File: config.mk
export PLATFORM = ihp-sg13g2
export DESIGN_NAME = spm_program_loader
export DESIGN_NICKNAME = d
export VERILOG_FILES = /design/src/rtl/spm_loader_pkg.sv /design/src/rtl/spm_phase_counter.sv /design/src/rtl/spm_program_loader.sv
export SDC_FILE = /design/constraint.sdc
export NUM_CORES = 1
export LEC_CHECK = 0
export BUFFER_PORTS_ARGS = -buffer_cell sg13g2_buf_2
export CORE_MARGIN = 22
export CORE_UTILIZATION = 45
export CTS_BUF_LIST = sg13g2_buf_8
export DETAILED_ROUTE_END_ITERATION = 10
export HOLD_SLACK_MARGIN = 0.02
export PLACE_DENSITY = 0.74
export SETUP_SLACK_MARGIN = 0.3
export SLEW_MARGIN = 20
export SYNTH_ARGS = -nofsm -noshare
export SYNTH_HDL_FRONTEND = slang
export SYNTH_HIERARCHICAL = 1
export SYNTH_SLANG_ARGS = --single-unit
File: constraint.sdc
create_clock -name clk -period 1 [get_ports clk]
set_input_delay 0.2 -clock clk [delete_from_list [all_inputs] [get_ports clk]]
set_output_delay 0.2 -clock clk [all_outputs]
set_load 0.02 [all_outputs]
File: src/rtl/spm_loader_pkg.sv
// Shared definitions for the RISC_SPM program loader: loader states,
// default word width and the word counter width/saturation limit.
package spm_loader_pkg;

  typedef enum logic [2:0] {
    ST_IDLE    = 3'd0,
    ST_SETUP   = 3'd1,
    ST_STROBE  = 3'd2,
    ST_HOLD    = 3'd3,
    ST_RELEASE = 3'd4,
    ST_RUN     = 3'd5
  } loader_state_t;

  localparam int DEFAULT_WORD_SIZE = 8;

  localparam int WORD_COUNT_W = 9;
  localparam logic [WORD_COUNT_W-1:0] WORD_COUNT_MAX = 9'd511;

  // Largest of three phase lengths; sizes the shared phase counter.
  function automatic int max3(input int a, input int b, input int c);
    int m;
    m = (a > b) ? a : b;
    return (m > c) ? m : c;
  endfunction

endpackage

File: src/rtl/spm_phase_counter.sv
// Loadable down-counter with a zero flag. The loader loads it with
// (phase length - 1) on entry to a timed phase and leaves the phase
// when the flag is set.
module spm_phase_counter
  import spm_loader_pkg::*;
#(
  parameter int WIDTH = 3
) (
  input  logic             clk,
  input  logic             rst,
  input  logic             load,
  input  logic [WIDTH-1:0] load_value,
  output logic             zero
);

  logic [WIDTH-1:0] count;

  // Load has priority; otherwise count down and stop at zero.
  always_ff @(posedge clk or posedge rst) begin
    if (rst) begin
      count <= '0;
    end else if (load) begin
      count <= load_value;
    end else if (count != '0) begin
      count <= count - 1'b1;
    end
  end

  assign zero = (count == '0);

endmodule

File: src/rtl/spm_program_loader.sv
// Boot sequencer for RISC_SPM: accepts (address, data) words from a host,
// writes them through the processor's external memory port with timed
// setup/strobe phases, holds the processor in reset during the load and
// then releases it to run. A reload request from RUN returns to loading.
// Optional feature macro: SPM_LOADER_CHECKSUM_EN adds a running data
// checksum output and its valid flag.
module spm_program_loader
  import spm_loader_pkg::*;
#(
  parameter int WORD_SIZE    = DEFAULT_WORD_SIZE,
  parameter int SETUP_CYCLES = 1,
  parameter int WE_CYCLES    = 2,
  parameter int RST_HOLD     = 4
) (
  input  logic                    clk,
  input  logic                    rst,
  input  logic                    host_valid,
  output logic                    host_ready,
  input  logic [WORD_SIZE-1:0]    host_addr,
  input  logic [WORD_SIZE-1:0]    host_data,
  input  logic                    host_last,
  input  logic                    go,
  input  logic                    reload,
  output logic [WORD_SIZE-1:0]    mem_addr,
  output logic [WORD_SIZE-1:0]    mem_data,
  output logic                    mem_we,
  output logic                    cpu_rst_n,
  output logic                    running,
  output logic [WORD_COUNT_W-1:0] word_count
`ifdef SPM_LOADER_CHECKSUM_EN
  ,
  output logic [WORD_SIZE-1:0]    checksum,
  output logic                    checksum_valid
`endif
);

  localparam int MAX_CYC = max3(SETUP_CYCLES, WE_CYCLES, RST_HOLD);
  localparam int CNT_W   = (MAX_CYC > 1) ? $clog2(MAX_CYC) : 1;

  loader_state_t state;
  logic          last_q;
  logic          handshake;
  logic          cnt_load;
  logic [CNT_W-1:0] cnt_value;
  logic          cnt_zero;

  assign host_ready = (state == ST_IDLE);
  assign handshake  = host_valid && host_ready;

  spm_phase_counter #(
    .WIDTH(CNT_W)
  ) u_phase_counter (
    .clk       (clk),
    .rst       (rst),
    .load      (cnt_load),
    .load_value(cnt_value),
    .zero      (cnt_zero)
  );

  // Load the shared counter with the length of whichever timed phase is next.
  always_comb begin
    cnt_load  = 1'b0;
    cnt_value = '0;
    case (state)
      ST_IDLE: begin
        if (handshake) begin
          cnt_load  = 1'b1;
          cnt_value = CNT_W'(SETUP_CYCLES - 1);
        end else if (go) begin
          cnt_load  = 1'b1;
          cnt_value = CNT_W'(RST_HOLD - 1);
        end
      end
      ST_SETUP: begin
        if (cnt_zero) begin
          cnt_load  = 1'b1;
          cnt_value = CNT_W'(WE_CYCLES - 1);
        end
      end
      ST_HOLD: begin
        if (last_q) begin
          cnt_load  = 1'b1;
          cnt_value = CNT_W'(RST_HOLD - 1);
        end
      end
      default: begin
        cnt_load  = 1'b0;
        cnt_value = '0;
      end
    endcase
  end

  // Loader FSM; every memory-port and processor-control output is registered.
  always_ff @(posedge clk or posedge rst) begin
    if (rst) begin
      state      <= ST_IDLE;
      mem_addr   <= '0;
      mem_data   <= '0;
      mem_we     <= 1'b0;
      cpu_rst_n  <= 1'b0;
      running    <= 1'b0;
      word_count <= '0;
      last_q     <= 1'b0;
    end else begin
      case (state)
        ST_IDLE: begin
          if (handshake) begin
            mem_addr <= host_addr;
            mem_data <= host_data;
            last_q   <= host_last;
            state    <= ST_SETUP;
          end else if (go) begin
            state <= ST_RELEASE;
          end
        end
        ST_SETUP: begin
          if (cnt_zero) begin
            mem_we <= 1'b1;
            state  <= ST_STROBE;
          end
        end
        ST_STROBE: begin
          if (cnt_zero) begin
            mem_we <= 1'b0;
            state  <= ST_HOLD;
          end
        end
        ST_HOLD: begin
          if (word_count != WORD_COUNT_MAX) begin
            word_count <= word_count + 1'b1;
          end
          state <= last_q ? ST_RELEASE : ST_IDLE;
        end
        ST_RELEASE: begin
          if (cnt_zero) begin
            cpu_rst_n <= 1'b1;
            running   <= 1'b1;
            state     <= ST_RUN;
          end
        end
        ST_RUN: begin
          if (reload) begin
            cpu_rst_n  <= 1'b0;
            running    <= 1'b0;
            word_count <= '0;
            state      <= ST_IDLE;
          end
        end
        default: begin
          state <= ST_IDLE;
        end
      endcase
    end
  end

`ifdef SPM_LOADER_CHECKSUM_EN
  // Accumulate every written data word; cleared when a new load begins.
  always_ff @(posedge clk or posedge rst) begin
    if (rst) begin
      checksum <= '0;
    end else if (state == ST_HOLD) begin
      checksum <= checksum + mem_data;
    end else if (state == ST_RUN && reload) begin
      checksum <= '0;
    end
  end

  assign checksum_valid = (state == ST_RELEASE) || (state == ST_RUN);
`endif

endmodule

==> results.sh <==
export IMPL_clock_skew_ns=0.00260
export IMPL_rsz0062_at_grt="true"
export IMPL_nFillCells=279
export IMPL_cts_buffer_depth=2
export IMPL_dp_slack_ns=0.0118
export IMPL_grt_max_degree=9
export IMPL_ir_worst_vdd_v=0.0124
export IMPL_rows=21
export IMPL_vias_per_cell=5.35
export IMPL_synth_nets=185
export IMPL_synth_area_mm2=0.00292
export IMPL_yosys_area_top_type_share_pct=55.3
export IMPL_setup_violations=0
export IMPL_busiest_layer="Metal2"
export IMPL_drv_slew=0
export IMPL_wl_mm=6.23
export IMPL_grt_pass1_vias=1390
export IMPL_start_util_pct=46.0
export IMPL_syn2layout_area_growth_pct=53.0
export IMPL_synth_top_cell_by_area="dfrbpq_1"
export IMPL_ant_nets=0
export IMPL_ys_seq_elements=33
export IMPL_num_antenna_cells=0
export IMPL_placedInstanceArea_mm2=0.00353
export IMPL_cp_end_kind="register"
export IMPL_io_pins=51
export IMPL_overflow=0
export IMPL_layout_common_cells="45 x buf_2, 32 x buf_8, 23 x buf_1"
export IMPL_final_common_cell="buf_2"
export IMPL_max_cap_violations=0
export IMPL_p_leak_nw=163
export IMPL_die_y_um=125
export IMPL_path_delay_family="buffers and inverters"
export IMPL_p_per_area_mw_per_mm2=1530
export IMPL_min_period_over_period_pct=95.2
export IMPL_cp_data_arrival_time_ns=1.00
export IMPL_dp_hpwl_mm=4.48
export IMPL_status="completed"
export IMPL_crit_path_max_fanout=7
export IMPL_htree_num_levels=3
export IMPL_core_area_mm2=0.00636
export IMPL_die_w_um=125
export IMPL_worst_pin_slew_ns=0.213
export IMPL_final_cell_area_mm2=0.00447
export IMPL_path_cells="buf_1 -> nor2_2 -> nand3_1 -> buf_4 -> buf_8 -> mux2_1"
export IMPL_numCtsBuffers=9
export IMPL_postLayoutSetupSlackWorst_ns=0.0479
export IMPL_cts_sinks=33
export IMPL_cpPeakStageDelay_ns=0.20
export IMPL_tap_cells=0
export IMPL_path_class="register to register"
export IMPL_cts_tree="built"
export IMPL_ys_types=22
export IMPL_ys_seq_area_share_pct=55.3
export IMPL_slew_headroom_pct=91.5
export IMPL_antenna_found_initial=0
export IMPL_avgSynthCellArea_um2=17.9
export IMPL_root_buffer="buf_8"
export IMPL_dr_total_vias=1444
export IMPL_drv_fanout=0
export IMPL_synth_warnings=4
export IMPL_required_ns=1.05
export IMPL_wire_per_inst_um=23.1
export IMPL_clk_latency_ns=0.17
export IMPL_final_nets=287
export IMPL_hold_viol=0
export IMPL_worst_path_buf_inv=3
export IMPL_grtUsagemetal3_pct=8.63
export IMPL_portBuffers=50
export IMPL_hold_class="input pin to register"
export IMPL_metal2_usage_pct=14.1
export IMPL_firstDrtPassIters=4
export IMPL_fin_tns_setup_ns=0
export IMPL_cts_hold_buffers=0
export IMPL_min_period_ns=0.952
export IMPL_drtIter0Drc=79
export IMPL_gp_congestion=0.544
export IMPL_crit_slowest_cell="dfrbpq_2"
export IMPL_dieArea_mm2=0.0155
export IMPL_ys_top_cells_by_area="dfrbpq_1 55%, mux2_1 11%, o21ai_1 5.9%, nand2_1 4.5%, a21oi_1 3.4%"
export IMPL_synthesis_instances=163
export IMPL_grt_pass1_wl_mm=9.17
export IMPL_drc=0
export IMPL_clk_pin_slew_ns=0.03
export IMPL_start_kind="register"
export IMPL_drive_above_1_share_pct=47.8
export IMPL_clock_fmax_mhz=1050
export IMPL_grt_use_metal4_pct=0
export IMPL_track_usage_pct=5.52
## where the power goes
| group | internal [mW] | switching, mW | total (mW) |
|---|---|---|---|
| clock network | 0.680 | 0.371 | 1.05 |
| registers | 2.61 | 0.266 | 2.88 |
| logic | 1.64 | 1.29 | 2.93 |
| total | 4.93 | 1.92 | 6.85 |
## cell type report
type,count,area (um^2),share of cell area (%)
Sequential cell,33,1650,36.9
Multi-Input combinational cell,113,1300,29.0
Timing Repair Buffer,98,1220,27.3
Clock buffer,9,212,4.74
Inverter,10,58.1,1.30
Clock inverter,7,38.1,0.852
## kinds of logic (layout without fill, tap and decap cells)
group | after synthesis | in the layout | share of synthesized area (%)
flip-flops | 33 | 33 | 55.3
buffers and inverters | 17 | 124 | 3.91
multiplexers | 17 | 17 | 10.5
AND/OR/NAND/NOR | 59 | 59 | 18.2
AO/OA/AOI/OAI | 37 | 37 | 12.0
## routing by layer
metal,wire length [um],up-vias
Metal1,-,802
Metal3,2660,27
Metal2,3460,615
Metal5,0,-
Metal4,111,0
## synth_stat cells, drive strengths merged
| cell type | instances |
|---|---|
| nor2b | 4 |
| a22oi | 6 |
| nand2 | 18 |
| buf | 7 |
| nand4 | 1 |
| nor4 | 2 |
| and2 | 6 |
| nand2b | 5 |
| o21ai | 19 |
| a21oi | 11 |
| dfrbpq | 33 |
| or2 | 2 |
| a221oi | 1 |
| inv | 10 |
| mux2 | 17 |
| nor2 | 9 |
| nand3 | 4 |
| nand3b | 5 |
| nor3 | 3 |
## per-stage QoR
step                instances  utilization (%)  hold WS (ns)  total power [mW]
CTS                       255             64.8         0.210              6.44
detailed placement        228             55.5         0.297              4.87
finish                    270             70.3         0.222              6.85
global placement          228             55.5         0.291              4.84
global route              270             70.3         0.201              7.19
floorplan                 163                -         0.292              4.28
## worst paths after layout
check | slack (ns) | startpoint | depth (start not counted) | to
worst max-delay path | 0.05 | state[0] | 6 | mem_data[5]
worst min-delay path | 0.22 | host_last | 2 | last_q
worst max register to register | 0.05 | state[0] | 6 | mem_data[5]
worst min register to register | 0.31 | mem_we | 2 | mem_we
max in group asynchronous | 0.43 | rst | 3 | word_count[7]
min in group asynchronous | 0.26 | rst | 2 | u_phase_counter/count[0]
## flip-flops by register name, summed over array words and instances (netlist names)
| register | flops |
|---|---|
| last_q | 1 |
| mem_addr | 8 |
| mem_data | 8 |
| mem_we | 1 |
| running | 1 |
| state | 3 |
| u_phase_counter/count | 2 |
| word_count | 9 |
## what timing repair did
action / CTS / global route
gates cloned: 0 / 0
endpoints found under the setup margin: 42 / 48
setup buffers: 11 / 15
gates resized for setup: 34 / 39
pin swaps: 7 / 11
Power figures use the tool's default switching activity.
